--- config.mk ---
export PLATFORM = ihp-sg13g2
export DESIGN_NAME = apb_master
export DESIGN_NICKNAME = d
export VERILOG_FILES = /design/src/rtl/apb_master.sv
export SDC_FILE = /design/constraint.sdc
export NUM_CORES = 1
export LEC_CHECK = 0
export ABC_AREA = 0
export BUFFER_PORTS_ARGS = -buffer_cell sg13g2_buf_2
export CELL_PAD_IN_SITES_DETAIL_PLACEMENT = 0
export CELL_PAD_IN_SITES_GLOBAL_PLACEMENT = 1
export CORE_ASPECT_RATIO = 1.75
export CORE_UTILIZATION = 35
export DETAILED_ROUTE_END_ITERATION = 7
export PLACE_DENSITY_LB_ADDON = 0.1
export SETUP_SLACK_MARGIN = 0.5
export SYNTH_ARGS = -nofsm -noshare
export SYNTH_HDL_FRONTEND = slang
export SYNTH_SLANG_ARGS = --single-unit
--- constraint.sdc ---
create_clock -name pclk -period 1.2 [get_ports pclk]
set_input_delay 0.06 -clock pclk [delete_from_list [all_inputs] [get_ports pclk]]
set_output_delay 0.06 -clock pclk [all_outputs]
set_load 0.01 [all_outputs]
--- src/rtl/apb_master.sv ---
// apb_master: turns a valid/ready request into one APB transfer and returns
// a single-cycle response pulse. Optional ACCESS wait timeout.
//
// Parameters
//   ADDR_WIDTH : bus address width
//   DATA_WIDTH : bus data width
//   TIMEOUT    : max ACCESS wait cycles before abort (0 = never abort)
// Ports
//   pclk, rst                  : clock, synchronous active-high reset
//   req_valid/ready            : request handshake
//   req_addr/wdata/write/stb   : request payload
//   rsp_valid/rdata/err        : one-cycle response pulse, data/err held after
//   paddr/pdata/psel/penable/pwrite/pstb : APB initiator outputs
//   prdata/pready/perr         : APB completer inputs
module apb_master #(
  parameter int unsigned ADDR_WIDTH = 32,
  parameter int unsigned DATA_WIDTH = 32,
  parameter int unsigned TIMEOUT    = 255
) (
  input  logic                  pclk,
  input  logic                  rst,
  input  logic                  req_valid,
  output logic                  req_ready,
  input  logic [ADDR_WIDTH-1:0] req_addr,
  input  logic [DATA_WIDTH-1:0] req_wdata,
  input  logic                  req_write,
  input  logic [3:0]            req_stb,
  output logic                  rsp_valid,
  output logic [DATA_WIDTH-1:0] rsp_rdata,
  output logic                  rsp_err,
  output logic [ADDR_WIDTH-1:0] paddr,
  output logic [DATA_WIDTH-1:0] pdata,
  output logic                  psel,
  output logic                  penable,
  output logic                  pwrite,
  output logic [3:0]            pstb,
  input  logic [DATA_WIDTH-1:0] prdata,
  input  logic                  pready,
  input  logic                  perr
);

  localparam int unsigned WaitW = 16;
  localparam bit TimeoutEn = (TIMEOUT != 0);
  // Counter value at which the next unready ACCESS edge is the TIMEOUT-th one.
  localparam logic [WaitW-1:0] TimeoutLast = WaitW'(TIMEOUT - 1);

  typedef enum logic [1:0] {
    IDLE   = 2'd0,
    SETUP  = 2'd1,
    ACCESS = 2'd2
  } state_e;

  state_e                state_q;
  logic [WaitW-1:0]      wait_q;
  logic                  req_ready_q;
  logic                  rsp_valid_q;
  logic [DATA_WIDTH-1:0] rsp_rdata_q;
  logic                  rsp_err_q;
  logic [ADDR_WIDTH-1:0] paddr_q;
  logic [DATA_WIDTH-1:0] pdata_q;
  logic                  psel_q;
  logic                  penable_q;
  logic                  pwrite_q;
  logic [3:0]            pstb_q;

  // Transfer FSM with all outputs registered.
  always_ff @(posedge pclk) begin
    if (rst) begin
      state_q     <= IDLE;
      wait_q      <= '0;
      req_ready_q <= 1'b0;
      rsp_valid_q <= 1'b0;
      rsp_rdata_q <= '0;
      rsp_err_q   <= 1'b0;
      paddr_q     <= '0;
      pdata_q     <= '0;
      psel_q      <= 1'b0;
      penable_q   <= 1'b0;
      pwrite_q    <= 1'b0;
      pstb_q      <= 4'h0;
    end else begin
      rsp_valid_q <= 1'b0;
      unique case (state_q)
        IDLE: begin
          if (req_valid && req_ready_q) begin
            paddr_q     <= req_addr;
            pdata_q     <= req_wdata;
            pwrite_q    <= req_write;
            // Reads never carry byte strobes.
            pstb_q      <= req_write ? req_stb : 4'h0;
            psel_q      <= 1'b1;
            penable_q   <= 1'b0;
            wait_q      <= '0;
            req_ready_q <= 1'b0;
            state_q     <= SETUP;
          end else begin
            // Covers the first idle cycle after reset release.
            req_ready_q <= 1'b1;
          end
        end
        SETUP: begin
          penable_q <= 1'b1;
          state_q   <= ACCESS;
        end
        ACCESS: begin
          if (pready) begin
            // Completion wins over a coincident timeout.
            psel_q      <= 1'b0;
            penable_q   <= 1'b0;
            rsp_valid_q <= 1'b1;
            rsp_rdata_q <= pwrite_q ? '0 : prdata;
            rsp_err_q   <= perr;
            req_ready_q <= 1'b1;
            state_q     <= IDLE;
          end else if (TimeoutEn && (wait_q == TimeoutLast)) begin
            psel_q      <= 1'b0;
            penable_q   <= 1'b0;
            rsp_valid_q <= 1'b1;
            rsp_rdata_q <= '0;
            rsp_err_q   <= 1'b1;
            req_ready_q <= 1'b1;
            state_q     <= IDLE;
          end else if (wait_q != '1) begin
            // Saturate so a disabled timeout never wraps.
            wait_q <= wait_q + WaitW'(1);
          end
        end
        default: begin
          state_q <= IDLE;
        end
      endcase
    end
  end

  assign req_ready = req_ready_q;
  assign rsp_valid = rsp_valid_q;
  assign rsp_rdata = rsp_rdata_q;
  assign rsp_err   = rsp_err_q;
  assign paddr     = paddr_q;
  assign pdata     = pdata_q;
  assign psel      = psel_q;
  assign penable   = penable_q;
  assign pwrite    = pwrite_q;
  assign pstb      = pstb_q;

endmodule

--- ihp-sg13g2_excerpts/config.mk ---
# Some lines of ihp-sg13g2/config.mk
# A value set with ?= is a default, which the design's own settings replace.
export DONT_USE_CELLS += \
sg13g2_lgcp_1 \
sg13g2_sighold \
sg13g2_slgcp_1 \
sg13g2_dfrbp_2
export IO_PLACER_V ?= Metal2
export IO_PLACER_H ?= Metal3
export MIN_ROUTING_LAYER    ?= Metal2
export MAX_ROUTING_LAYER    ?= Metal5
--- ihp-sg13g2_excerpts/tech.lef ---
# Some lines of ihp-sg13g2/lef/sg13g2_tech.lef
LAYER Metal1
  TYPE ROUTING ;
  DIRECTION HORIZONTAL ;
  PITCH 0.42 ;
  WIDTH 0.16 ;
END Metal1
LAYER Metal2
  TYPE ROUTING ;
  DIRECTION VERTICAL ;
  PITCH 0.48 ;
  WIDTH 0.20 ;
END Metal2
LAYER Metal3
  TYPE ROUTING ;
  DIRECTION HORIZONTAL ;
  PITCH 0.42 ;
  WIDTH 0.20 ;
END Metal3
LAYER Metal4
  TYPE ROUTING ;
  DIRECTION VERTICAL ;
  PITCH 0.48 ;
  WIDTH 0.20 ;
END Metal4
LAYER Metal5
  TYPE ROUTING ;
  DIRECTION HORIZONTAL ;
  PITCH 0.42 ;
  WIDTH 0.20 ;
END Metal5
# Some lines of ihp-sg13g2/lef/sg13g2_stdcell.lef
SITE CoreSite
  CLASS CORE ;
  SIZE 0.48 BY 3.78 ;
END CoreSite
--- ihp-sg13g2_excerpts/setRC.tcl ---
# Some lines of ihp-sg13g2/setRC.tcl
# kohm/um and pF/um, for estimates until the routed wires are extracted.
set_layer_rc -layer Metal2 -resistance 2.53519E-03 -capacitance 1.69121E-04
set_layer_rc -layer Metal3 -resistance 1.54329E-03 -capacitance 1.82832E-04
set_layer_rc -layer Metal4 -resistance 6.31424E-04 -capacitance 1.66454E-04
set_layer_rc -layer Metal5 -resistance 6.84051E-04 -capacitance 8.57431E-05
set_wire_rc -signal -resistance 2.07259E-03 -capacitance 1.73072E-04
set_wire_rc -clock -resistance 2.48603E-03 -capacitance 1.44812E-04
--- ihp-sg13g2_excerpts/cells.lib ---
/* An excerpt, not the whole library; the values are those that the flow read. It holds, for a
   selection of cell families, the type with the most total area after synthesis of the first run.
   Some cells of the worst setup path after synthesis of the first run are included. Some of that
   path's arcs have their delay table, with only the index points near the path's slews and loads.
   Further tables are examples, with their first few index points only. Other cells, attributes and
   tables are omitted. */
/* ihp-sg13g2/lib/sg13g2_stdcell_typ_1p20V_25C.lib */
library (sg13g2_stdcell_typ_1p20V_25C) {
  delay_model : table_lookup;
  capacitive_load_unit (1,pf);
  leakage_power_unit : "1pW";
  time_unit : "1ns";
  voltage_unit : "1V";
  nom_temperature : 25;
  nom_voltage : 1.2;
  operating_conditions (sg13g2_stdcell_typ_1p20V_25C) {
    process : 1;
    temperature : 25;
    voltage : 1.2;
  }
  power_lut_template (POWER_7x7ds1) {
    variable_1 : input_transition_time;
    variable_2 : total_output_net_capacitance;
  }
  lu_table_template (TIMING_DELAY_7x7ds1) {
    variable_1 : input_net_transition;
    variable_2 : total_output_net_capacitance;
  }
  power_lut_template (passive_POWER_7x1ds1) {
    variable_1 : input_transition_time;
  }
  cell (sg13g2_a21oi_1) {
    area : 9.072;
    cell_leakage_power : 114.477;
    pin (Y) {
      direction : "output";
      function : "!((A1*A2)+B1)";
    }
    pin (A1) {
      direction : "input";
      capacitance : 0.00301392;
    }
    pin (A2) {
      direction : "input";
      capacitance : 0.00304949;
    }
    pin (B1) {
      direction : "input";
      capacitance : 0.00287829;
    }
  }
  cell (sg13g2_a21oi_2) {
    area : 14.5152;
    pin (Y) {
      direction : "output";
      function : "!((A1*A2)+B1)";
      timing () {
        related_pin : "A2";
        timing_sense : negative_unate;
        timing_type : combinational;
        cell_fall (TIMING_DELAY_7x7ds1) {
          index_1 ("0.0186, 0.0966, 0.174");
          index_2 ("0.001, 0.0468");
          values ( \
            "0.0407251, 0.137925", \
            "0.0687005, 0.175312", \
            "0.0866366, 0.20758" \
          );
        }
      }
    }
    pin (A1) {
      direction : "input";
      capacitance : 0.00581304;
    }
    pin (A2) {
      direction : "input";
      capacitance : 0.00608028;
    }
    pin (B1) {
      direction : "input";
      capacitance : 0.00564011;
    }
  }
  cell (sg13g2_buf_1) {
    area : 7.2576;
    cell_leakage_power : 110.317;
    pin (X) {
      direction : "output";
      function : "A";
    }
    pin (A) {
      direction : "input";
      capacitance : 0.00226339;
    }
  }
  cell (sg13g2_buf_4) {
    area : 14.5152;
    pin (X) {
      direction : "output";
      function : "A";
      timing () {
        related_pin : "A";
        timing_sense : positive_unate;
        timing_type : combinational;
        cell_fall (TIMING_DELAY_7x7ds1) {
          index_1 ("0.0186, 0.0966");
          index_2 ("0.001, 0.0936");
          values ( \
            "0.0624446, 0.126646", \
            "0.0998451, 0.165055" \
          );
        }
      }
    }
    pin (A) {
      direction : "input";
      capacitance : 0.00370215;
    }
  }
  cell (sg13g2_dfrbpq_1) {
    area : 48.9888;
    cell_leakage_power : 510.516;
    pin (Q) {
      direction : "output";
      function : "IQ";
      timing () {
        related_pin : "CLK";
        timing_sense : non_unate;
        timing_type : rising_edge;
        cell_fall (TIMING_DELAY_7x7ds1) {
          index_1 ("0.0186, 0.0966");
          index_2 ("0.001, 0.0234");
          values ( \
            "0.154285, 0.209118", \
            "0.191894, 0.246853" \
          );
        }
      }
    }
    pin (CLK) {
      direction : "input";
      capacitance : 0.00276968;
      internal_power () {
        rise_power (passive_POWER_7x1ds1) {
          index_1 ("0.0186, 0.0966, 0.174");
          values ( \
            "0.0110468, 0.0106605, 0.0106869" \
          );
        }
      }
    }
    pin (D) {
      direction : "input";
      capacitance : 0.00141962;
    }
    pin (RESET_B) {
      direction : "input";
      capacitance : 0.00508666;
    }
    ff (IQ,IQN) {
      clear : "RESET_B'";
      clocked_on : "CLK";
      next_state : "D";
    }
  }
  cell (sg13g2_inv_1) {
    area : 5.4432;
    cell_leakage_power : 63.0032;
    pin (Y) {
      direction : "output";
      function : "!(A)";
      timing () {
        related_pin : "A";
        timing_sense : negative_unate;
        timing_type : combinational;
        cell_fall (TIMING_DELAY_7x7ds1) {
          index_1 ("0.0186, 0.0966");
          index_2 ("0.001, 0.0234");
          values ( \
            "0.0198838, 0.0721482", \
            "0.0396842, 0.11785" \
          );
        }
      }
    }
    pin (A) {
      direction : "input";
      capacitance : 0.00286745;
    }
  }
  cell (sg13g2_nand2_1) {
    area : 7.2576;
    cell_leakage_power : 81.2456;
    pin (Y) {
      direction : "output";
      function : "!(A*B)";
      internal_power () {
        related_pin : "B";
        rise_power (POWER_7x7ds1) {
          index_1 ("0.0186, 0.0966, 0.174");
          index_2 ("0.001, 0.0234, 0.039");
          values ( \
            "0.00191815, 0.00206323, 0.00203896", \
            "0.00176814, 0.00192937, 0.00193448", \
            "0.00188254, 0.00186873, 0.00190522" \
          );
        }
      }
    }
    pin (A) {
      direction : "input";
      capacitance : 0.00288593;
    }
    pin (B) {
      direction : "input";
      capacitance : 0.00297812;
    }
  }
  cell (sg13g2_nor4_2) {
    area : 21.7728;
    pin (Y) {
      direction : "output";
      function : "!(A+B+C+D)";
      timing () {
        related_pin : "B";
        timing_sense : negative_unate;
        timing_type : combinational;
        cell_rise (TIMING_DELAY_7x7ds1) {
          index_1 ("0.0186, 0.0966, 0.174");
          index_2 ("0.001, 0.0468, 0.078");
          values ( \
            "0.106402, 0.381209, 0.565723", \
            "0.131772, 0.407908, 0.592791", \
            "0.148284, 0.429142, 0.614416" \
          );
        }
      }
    }
    pin (A) {
      direction : "input";
      capacitance : 0.00575888;
    }
    pin (B) {
      direction : "input";
      capacitance : 0.00571716;
    }
    pin (C) {
      direction : "input";
      capacitance : 0.00567206;
    }
    pin (D) {
      direction : "input";
      capacitance : 0.00553397;
    }
  }
  cell (sg13g2_or2_1) {
    area : 9.072;
    pin (X) {
      direction : "output";
      function : "(A+B)";
      timing () {
        related_pin : "A";
        timing_sense : positive_unate;
        timing_type : combinational;
        cell_fall (TIMING_DELAY_7x7ds1) {
          index_1 ("0.0186, 0.0966");
          index_2 ("0.001, 0.0234");
          values ( \
            "0.0927283, 0.157376", \
            "0.122088, 0.187558" \
          );
        }
      }
    }
    pin (A) {
      direction : "input";
      capacitance : 0.00246875;
    }
    pin (B) {
      direction : "input";
      capacitance : 0.00229712;
    }
  }
}
== The excerpt's cells in the synthesized netlist of the first run ==
{| class="wikitable"
|+ Instances and area
! library cell !! count !! area of all instances (um^2)
|-
| dfrbpq_1 || 124 || 6074.6
|-
| nand2_1 || 146 || 1059.6
|-
| a21oi_1 || 88 || 798.3
|-
| inv_1 || 43 || 234.1
|-
| buf_1 || 31 || 225.0
|-
| a21oi_2 || 3 || 43.5
|-
| buf_4 || 3 || 43.5
|-
| nor4_2 || 1 || 21.8
|-
| or2_1 || 2 || 18.1
|-
| types not in the excerpt (21) || 118 || 1245.3
|-
| all cells || 559 || 9763.9
|}

== Worst setup path after synthesis of the first run, arc by arc ==
Ideal clock, no wire load.

* Path kind: register to register
* Launch clock arrival: 0.0000 ns

{| class="wikitable"
|+ Arc by arc
! library cell !! timing arc !! edges !! input slew (ns) !! fanout !! output load (pF) !! cell delay (ns)
|-
| dfrbpq_1 || CLK->Q || rise->fall || 0.0000 || 1 || 0.0036 || 0.1515
|-
| buf_4 || A->X || fall->fall || 0.0218 || 8 || 0.0228 || 0.0791
|-
| or2_1 || A->X || fall->fall || 0.0324 || 1 || 0.0057 || 0.1116
|-
| nor4_2 || B->Y || fall->rise || 0.0365 || 4 || 0.0150 || 0.1961
|-
| a21o_1 || A2->X || rise->rise || 0.1883 || 1 || 0.0039 || 0.1548
|-
| buf_4 || A->X || rise->rise || 0.0347 || 4 || 0.0185 || 0.0938
|-
| a21oi_2 || A2->Y || rise->fall || 0.0364 || 6 || 0.0344 || 0.1195
|-
| buf_8 || A->X || fall->fall || 0.1320 || 10 || 0.0304 || 0.1222
|-
| a22oi_1 || A2->Y || fall->rise || 0.0310 || 1 || 0.0029 || 0.0774
|-
| inv_1 || A->Y || rise->fall || 0.0755 || 1 || 0.0014 || 0.0357
|}

* Arrival: 1.1419 ns
* Data required time: 1.0814 ns
* Path slack: -0.0604 ns

==> flow_metrics.tcl, run 1 <==
set metrics [dict create \
    status "finished, violations left" \
    hpwl_mm 20.1 \
    clock_path_buffers 3 \
    leakage_nw 699 \
    slowest_delay_ns 0.19 \
    fin_crit_ns 1.23 \
    ys_types 30 \
    min_from "pready" \
    drive_gt1_frac 0.456 \
    crit_family "compound AO/OA/AOI/OAI gates" \
    drc 0 \
    fin_area_mm2 0.0204 \
    slew_violations 0 \
    fp-row-count 58 \
    setup_viol 4 \
    synthXorXnorAreaFrac 0 \
    crit_buf_inv 4 \
    clock_skew_ns 0.00435 \
    vdd_ir_drop_max_uv 28800 \
    rr_worst_depth 9 \
    holdPathStages 4 \
    syn_to_final_growth_pct 109 \
    synth.area.mux_share 0.00186 \
    crit_path_frequent_cell "buf_1" \
    cp-start-kind "register" \
    cap_viol_max_count 0 \
    grt_pass1_wl_mm 44.3 \
    postSynthAreaPerCell_um2 17.5 \
    layout_common_cells "buf_1, buf_2, tiehi" \
    crit_required_ns 1.45 \
    violations "max-fanout violations, negative setup slack" \
    place.gp.congestion 0.606 \
    place_area_mm2 0.0131 \
    wirelength_mm 31.6 \
    r2r_end "rsp_rdata[31]" \
    first_pass_iters 4 \
    endpoint_kind "register" \
    tap_cells 0 \
    vias 6154 \
    ys_warn_count 1 \
    cts_buffers 49 \
    clk_latency_ns 0.36 \
    crit_path_top_delay_cell "dfrbpq_2" \
    gr-total-overflow 0 \
    synthCells 559 \
    die_x_um 161 \
    nets 1353 \
    cts.root.buffer_cell "buf_8" \
    syn_area_mm2 0.00977 \
    antenna-diode-count 0 \
    synth_compound_area_frac 0.146 \
    worstReg2RegStart "wait_q[13]" \
    whs_ns 0.0586 \
    initial_core_util 0.354 \
    timing.final.ws_setup_ns -0.0253 \
    drv_fanout 1 \
    dr_wl_metal3_mm 11.9 \
    rsz0062_at_grt "true" \
    nFillCells 1127 \
    first_iter_violations 349 \
    grt_usage 0.0943 \
    cts.sinks 124 \
    cp_cell_sequence "or2_1, nor4_2, a21o_1, a21oi_2, buf_8, buf_1, buf_1, a22oi_1, inv_1" \
    routedWlPerCell_um 25.3 \
    metal2_length_mm 18.6 \
    seq_area_frac_synth 0.622 \
    dp.cells 950 \
    power.total_mw 12.9 \
    hold_end "rsp_err" \
    fp.dieH_um 256 \
    fmax_mhz 816 \
    num_io_pins 212 \
    antenna_found_initial 0 \
    grt_pass1_vias 6318 \
    viasPerCell 4.92 \
    cp_max_fo 8 \
    grt_max_degree 17 \
    ant_nets 0 \
    worstMarginPinSlew_ns 0.253 \
    synth_seq_cells 124 \
    core-area_mm2 0.0276 \
    synth_comb_area_leader "simple AND/OR/NAND/NOR gates" \
    hold_viol_final 0 \
    pwr_density_cell_mw_per_mm2 633 \
    hold_class "in2reg" \
    final_common_cell "buf_1" \
    clkTransAtPathRegs_ns 0.02 \
    arrival_ns 1.47 \
    min_period_over_period 1.02 \
    relSlewSlack 0.899 \
    cts.htree.levels 5 \
    wl_metal4_mm 1.13 \
    die_area_mm2 0.0413 \
    synthSimpleGateAreaFrac 0.167 \
    rrSetupSlack_ns -0.03 \
    cts_tree "done" \
    path_class "reg2reg" \
    setup-tns-final_ns -0.0392 \
    port_buffers 211 \
    instances_no_fill 1251 \
]
## final cells by class
class | count | area [µm²] | share of cell area
Multi-Input combinational cell | 352 | 3810 | 0.187
Tie cell | 124 | 900 | 0.0442
Clock inverter | 4 | 21.8 | 0.00107
Clock buffer | 51 | 1520 | 0.0746
Inverter | 43 | 252 | 0.0124
Sequential cell | 124 | 6200 | 0.304
Timing Repair Buffer | 553 | 7660 | 0.376
## metrics by stage
step | setup slack [ns] | utilization
2_1_floorplan | -0.0308 | -
3_3_place_gp | -0.0733 | 0.475
3_5_place_dp | -0.0867 | 0.475
4_1_cts | -0.00329 | 0.682
5_1_grt | -0.112 | 0.739
6_report | -0.0253 | 0.739
## cells in the mapped netlist (all sizes together)
library cell	instances	area [µm²]
and3	1	12.7
nor4	3	43.5
o21ai	20	181
nand2b	4	36.3
inv	43	234
a221oi	1	14.5
buf	39	372
nand4	8	87.1
and2	4	36.3
a22oi	32	347
mux2	1	18.1
nand3	9	81.6
nor3	5	67.1
nor2b	2	21.8
a21o	3	38.1
a21oi	91	842
tiehi	1	7.26
dfrbpq	124	6070
nand2	146	1060
and4	3	43.5
nor2	17	127
or2	2	18.1
## worst max-delay path by stage
stage | start | to | slack [ns] | cells past startpoint
after floorplan | wait_q[0] | psel | -0.03 | 8
after global placement | wait_q[10] | wait_q[3] | -0.07 | 8
after detailed placement | wait_q[10] | wait_q[3] | -0.09 | 8
after CTS | wait_q[0] | wait_q[11] | -0.003 | 8
after global routing | wait_q[13] | rsp_rdata[31] | -0.11 | 9
final | wait_q[13] | rsp_rdata[31] | -0.03 | 9
## logic make-up after synthesis
kind of cell / after synthesis
other cells: 1
flops: 124
mux: 1
simple gates: 204
compound gates: 147
buf+inv: 82
## state kept, by name (all words and copies together), names as in the netlist
register and count:
paddr 32, pdata 32, penable 1, psel 1, pstb 4, pwrite 1, req_ready 1, rsp_err 1
rsp_rdata 32, rsp_valid 1, state_q 2, wait_q 16
## what timing repair did
| action | in CTS | in global routing |
|---|---|---|
| endpoints found under the setup margin | 229 | 230 |
| hold buffers | 103 | 0 |
| setup buffers | 99 | 44 |
| hold endpoints to repair | 104 | 0 |
| resized for setup | 243 | 157 |
| pin swaps | 93 | 86 |
## where the power goes
group          total (mW)  switching (mW)  internal, mW
Sequential           5.87          0.0639          5.80
Combinational        1.43           0.543         0.891
Clock                5.59            1.62          3.97
Total                12.9            2.23          10.7
## routing by layer
layer / vias up / share of wire / track usage
Metal1: 3232 / - / -
Metal2: 2798 / 0.59 / 0.259
Metal3: 124 / 0.38 / 0.130
Metal4: 0 / 0.036 / 0.00306
Metal5: - / 0 / 0
## tightest hold or removal path: cells and delay by family
family | cells | cell delay, ns
AND/OR/NAND/NOR | 2 | 0.15
buffers and inverters | 2 | 0.14
No activity file was read; power rests on OpenSTA's default activity.
==> inputs of run 2 (changes only) <==
BUFFER_PORTS_ARGS = not set   (was -buffer_cell sg13g2_buf_2)
CORE_UTILIZATION = 43   (was 35)
DONT_BUFFER_PORTS = 1   (was not set)
==> run 2 against run 1 <==
The flow finishes with violations (negative hold slack, max-fanout violations, negative setup slack). Final area is 18% lower. First-iteration DRC count decreased by 26%. Largest power group unchanged. Combinational power fell by 29%.
==> flow_metrics.tcl, run 2 (synthesis results as in run 1) <==
set metrics [dict create \
    status "finished, violations left" \
    violations "negative hold slack, max-fanout violations, negative setup slack" \
    drc 0 \
    first_pass_iters 4 \
    crit_path_top_delay_cell "nor4_2" \
    wirelength_mm 27.3 \
    swShare 0.169 \
    hold_viol_final 80 \
    p_comb_frac 0.081 \
    worstMarginPinSlew_ns 0.181 \
    first_iter_violations 258 \
    cts.root.buffer_cell "buf_8" \
    path_class "reg2reg" \
    cts_tree "done" \
    nets 1010 \
    cp-start-kind "register" \
    setup_viol 40 \
    slowest_delay_ns 0.21 \
    clkTransAtPathRegs_ns 0.03 \
    fmax_mhz 773 \
    num_io_pins 212 \
    min_period_over_period 1.08 \
    gr-total-overflow 0 \
    vdd_ir_drop_max_uv 10800 \
    whs_ns -0.240 \
    grt_pass1_vias 5153 \
    grt_usage 0.103 \
    place.gp.congestion 0.567 \
    slew_violations 0 \
    cts_buffers 49 \
    clock_skew_ns 0.00828 \
    cp_cell_sequence "nand2b_1, nor4_2, a21o_1, a21oi_2, buf_8, buf_8, a22oi_1, inv_1" \
    drive_gt1_frac 0.385 \
    viasPerCell 5.49 \
    fin_crit_ns 1.29 \
    crit_path_frequent_cell "buf_8" \
    pwr_density_cell_mw_per_mm2 747 \
    cap_viol_max_count 0 \
    crit_required_ns 1.44 \
    multi_input_area_mm2 0.00395 \
    clock_path_buffers 3 \
    syn_to_final_growth_pct 71.7 \
    cts.htree.levels 5 \
    hpwl_mm 17.5 \
    vias 4993 \
    endpoint_kind "register" \
    metal2_length_mm 15.5 \
    hold_class "in2reg" \
    drv_fanout 1 \
    antenna_found_initial 0 \
    core-area_mm2 0.0223 \
    clk_latency_ns 0.37 \
    ant_nets 0 \
    die_x_um 149 \
    die_area_mm2 0.0349 \
    leakage_nw 536 \
    power.switching_mw 2.12 \
    wl_metal4_um 933 \
    intPower_mw 10.4 \
    port_buffers 0 \
    grt_pass1_wl_mm 39.6 \
    nFillCells 831 \
    grt_max_degree 80 \
    arrival_ns 1.53 \
    rsz0062_at_grt "true" \
    fp-row-count 52 \
    layout_common_cells "nand2_2, tiehi, dfrbpq_1" \
    cp_max_fo 4 \
    dr_wl_metal3_mm 10.9 \
    timing.final.ws_setup_ns -0.0934 \
    pwr-share-seq 0.471 \
    antenna-diode-count 0 \
    clkPwrFrac 0.448 \
    setup-tns-final_ns -1.19 \
    routedWlPerCell_um 30.0 \
    initial_core_util 0.439 \
    relSlewSlack 0.928 \
    tap_cells 0 \
    fp.dieH_um 234 \
    cts.sinks 124 \
    regArea_mm2 0.00611 \
]
## run 2: final timing paths
path | start | to | slack, ns | depth (start not counted)
setup / recovery | wait_q[0] | rsp_rdata[17] | -0.09 | 8
hold reg to reg | wait_q[7] | wait_q[7] | 0.29 | 2
hold / removal | rst | pdata[4] | -0.24 | 1
setup reg to reg | wait_q[0] | rsp_rdata[17] | -0.09 | 8
## run 2: routing by layer
metal / vias to the layer above / global-route usage / share of wire
Metal4: 0 / 0.00361 / 0.034
Metal2: 2317 / 0.277 / 0.57
Metal3: 133 / 0.145 / 0.40
Metal1: 2543 / - / -
Metal5: - / 0 / 0
## run 2: worst max-delay path: cells and delay by family (launching register included)
family / cells / cell delay, ns
compound gates: 3 / 0.41
flops: 1 / 0.18
simple gates: 2 / 0.32
buf+inv: 3 / 0.26
## run 2: what timing repair did
item,CTS,global route
hold buffers,98,2
pin swaps,78,41
setup buffers,24,11
setup endpoints to repair,125,134
resized for setup,213,132
endpoints found under the hold margin,113,79
## run 2: layout make-up
class | count | share of cell area
Sequential cell | 124 | 0.364
Multi-Input combinational cell | 352 | 0.235
Tie cell | 124 | 0.0537
Clock buffer | 53 | 0.0914
Timing Repair Buffer | 210 | 0.239
Inverter | 43 | 0.0150
Clock inverter | 4 | 0.00130
## run 2: per-stage QoR
stage	std cells	setup slack (ns)	cell area, µm²	utilization	power [mW]
finish	910	-0.0934	16800	0.753	12.5
global placement	718	-0.0256	11000	0.494	6.23
floorplan	682	-0.0308	11000	-	6.20
CTS	897	-0.0337	15800	0.709	12.4
global route	910	-0.160	16800	0.753	12.8
detailed placement	718	-0.0436	11000	0.494	6.24
## run 2: power groups by stage
stage | Clock (mW) | Combinational [mW] | Sequential, mW
after floorplan | 0 | 0.319 | 5.88
after global placement | 0 | 0.309 | 5.92
after detailed placement | 0 | 0.318 | 5.93
after CTS | 5.65 | 0.815 | 5.89
after global routing | 5.87 | 1.07 | 5.91
final | 5.62 | 1.01 | 5.90
==> inputs of run 3 (changes only) <==
ABC_AREA = 1   (was 0)
CTS_CLUSTER_SIZE = 4   (was not set)
MAX_ROUTING_LAYER = Metal4   (was not set)
==> run 3 against run 2 <==
The run still ends with negative hold slack, max-fanout violations, negative setup slack unresolved. Combinational power fell by 10%. Die area rose by 2.1%. Sequential share of layout area rose by 1.2 points.
==> flow_metrics.tcl, run 3 <==
set metrics [dict create \
    worstMarginPinSlew_ns 0.226 \
    clock_skew_ns 0.0174 \
    clk_latency_ns 0.37 \
    place_area_mm2 0.0117 \
    relSlewSlack 0.910 \
    fp.dieH_um 237 \
    viasPerCell 5.17 \
    port_buffers 0 \
    fin_area_mm2 0.0163 \
    ys.flop_type "dfrbpq_1" \
    grt_pass1_wl_mm 38.4 \
    gr-total-overflow 0 \
    fin_crit_ns 1.46 \
    status "finished, violations left" \
    multi_input_area_mm2 0.00351 \
    cap_viol_max_count 0 \
    synth.area.top_cells "dfrbpq_1, nand2_1, o21ai_1" \
    synth_top_area_frac 0.606 \
    drive_gt1_frac 0.279 \
    power.total_mw 12.4 \
    whs_ns -0.0906 \
    layout_common_cells "tiehi, dlygate4sd3_1, o21ai_1" \
    synthCells 616 \
    dp_slack_ns -0.241 \
    hpwl_mm 17.4 \
    slew_violations 0 \
    min_period_over_period 1.22 \
    postSynthAreaPerCell_um2 16.3 \
    nets 1096 \
    timing.final.ws_setup_ns -0.261 \
    dp.cells 795 \
    die_area_mm2 0.0356 \
    pwr_density_cell_mw_per_mm2 760 \
    routedWlPerCell_um 26.0 \
    synth_top_area_cell "dfrbpq_1" \
    fp-row-count 53 \
    holdPathStages 3 \
    syn_to_final_growth_pct 62.9 \
    instances_no_fill 993 \
    drv_fanout 1 \
    die_x_um 150 \
    ys_types 23 \
    core-area_mm2 0.0230 \
    grt_pass1_vias 5322 \
    path_class "reg2reg" \
    vdd_ir_drop_max_uv 9210 \
    vias 5130 \
    nFillCells 968 \
    antenna_found_initial 0 \
    cts.root.buffer_cell "buf_8" \
    cts_buffers 49 \
    rr_worst_depth 17 \
    place.gp.congestion 0.759 \
    hold_class "in2reg" \
    drc 0 \
    synth_most_common_cell "nand2_1" \
    setup_viol 54 \
    cts_tree "done" \
    regArea_mm2 0.00615 \
    synth_seq_cells 124 \
    final_common_cell "tiehi" \
    grt_usage 0.133 \
    grt_max_degree 18 \
    final_util 0.710 \
    antenna-diode-count 0 \
    cp_max_fo 6 \
    fmax_mhz 684 \
    hold_viol_final 1 \
    crit_required_ns 1.45 \
    setup-tns-final_ns -11.14 \
    cts.htree.levels 5 \
    cp-start-kind "register" \
    endpoint_kind "register" \
    rsz0062_at_grt "true" \
    ctsHoldBuffers 104 \
    syn_area_mm2 0.0100 \
    tap_cells 0 \
    num_io_pins 212 \
    first_iter_violations 237 \
    synth_common_cells "nand2_1, dfrbpq_1, o21ai_1" \
    ant_nets 0 \
    clkTransAtPathRegs_ns 0.03 \
    clock_path_buffers 3 \
    first_pass_iters 4 \
    violations "negative hold slack, max-fanout violations, negative setup slack" \
    arrival_ns 1.71 \
    leakage_nw 584 \
    wirelength_mm 25.8 \
    seq_area_frac_synth 0.606 \
    ys_warn_count 1 \
    cts.sinks 124 \
    initial_core_util 0.436 \
]
==> run 3: changes by cell type after synthesis, moves of 6 or more <==
cell     change
nor3_1       +6
nand3_1     +34
nand4_1      -7
nand2_1     -18
nor2_2      +10
nor2_1      +21
inv_1       +41
nand2_2     +12
o21ai_1     +80
a22oi_1     -28
a21oi_1     -73
==> run 3: critical path, stage by stage (launching register included) <==
cell and delay (ns):
dfrbpq_2 0.18, nand2_2 0.06, nor2_2 0.07, buf_1 0.07, buf_1 0.07, buf_1 0.07, buf_1 0.06, buf_2 0.07
nand4_1 0.11, nand2_2 0.07, nor2_2 0.05, nand2_2 0.04, nand2_2 0.07, buf_8 0.11, buf_16 0.08, nand2_2 0.03
nand2_1 0.05, nor2_1 0.07
==> run 3: layout make-up <==
| class | instances | share of cell area |
|---|---|---|
| Timing Repair Buffer | 235 | 0.228 |
| Clock inverter | 4 | 0.00133 |
| Inverter | 85 | 0.0311 |
| Tie cell | 124 | 0.0551 |
| Clock buffer | 50 | 0.0926 |
| Sequential cell | 124 | 0.376 |
| Multi-Input combinational cell | 371 | 0.215 |
==> run 3: worst paths after layout <==
| path | start | to | slack, ns |
|---|---|---|---|
| max | wait_q[5] | wait_q[0] | -0.26 |
| min | req_valid | req_ready | -0.09 |
| max reg2reg | wait_q[5] | wait_q[0] | -0.26 |
| min reg2reg | paddr[16] | paddr[16] | 0.32 |
==> run 3: repair_timing <==
action | in CTS | in global routing
setup buffers | 29 | 9
resized for setup | 103 | 67
endpoints found under the setup margin | 125 | 158
endpoints found under the hold margin | 119 | 2
pin swaps | 14 | 13
==> run 3: where the power goes <==
part	switching, mW	internal [mW]
clock	1.59	3.96
combinational	0.407	0.502
sequential	0.113	5.84
total	2.11	10.3
==> run 3: per-layer routing <==
| layer | up-vias | track usage | wire length [µm] | part of all wire |
|---|---|---|---|---|
| Metal3 | 102 | 0.148 | 11000 | 0.43 |
| Metal5 | - | - | 0 | 0 |
| Metal1 | 2688 | - | - | - |
| Metal2 | 2340 | 0.248 | 14300 | 0.55 |
| Metal4 | 0 | 0.00101 | 505 | 0.020 |
==> run 3: cell families after synthesis <==
kind of cell | Yosys count | synth area share
other | 1 | 0.000724
and+or+nand+nor | 252 | 0.204
AOI/OAI and AO/OA | 119 | 0.108
DFF | 124 | 0.606
buffers and inverters | 120 | 0.0808
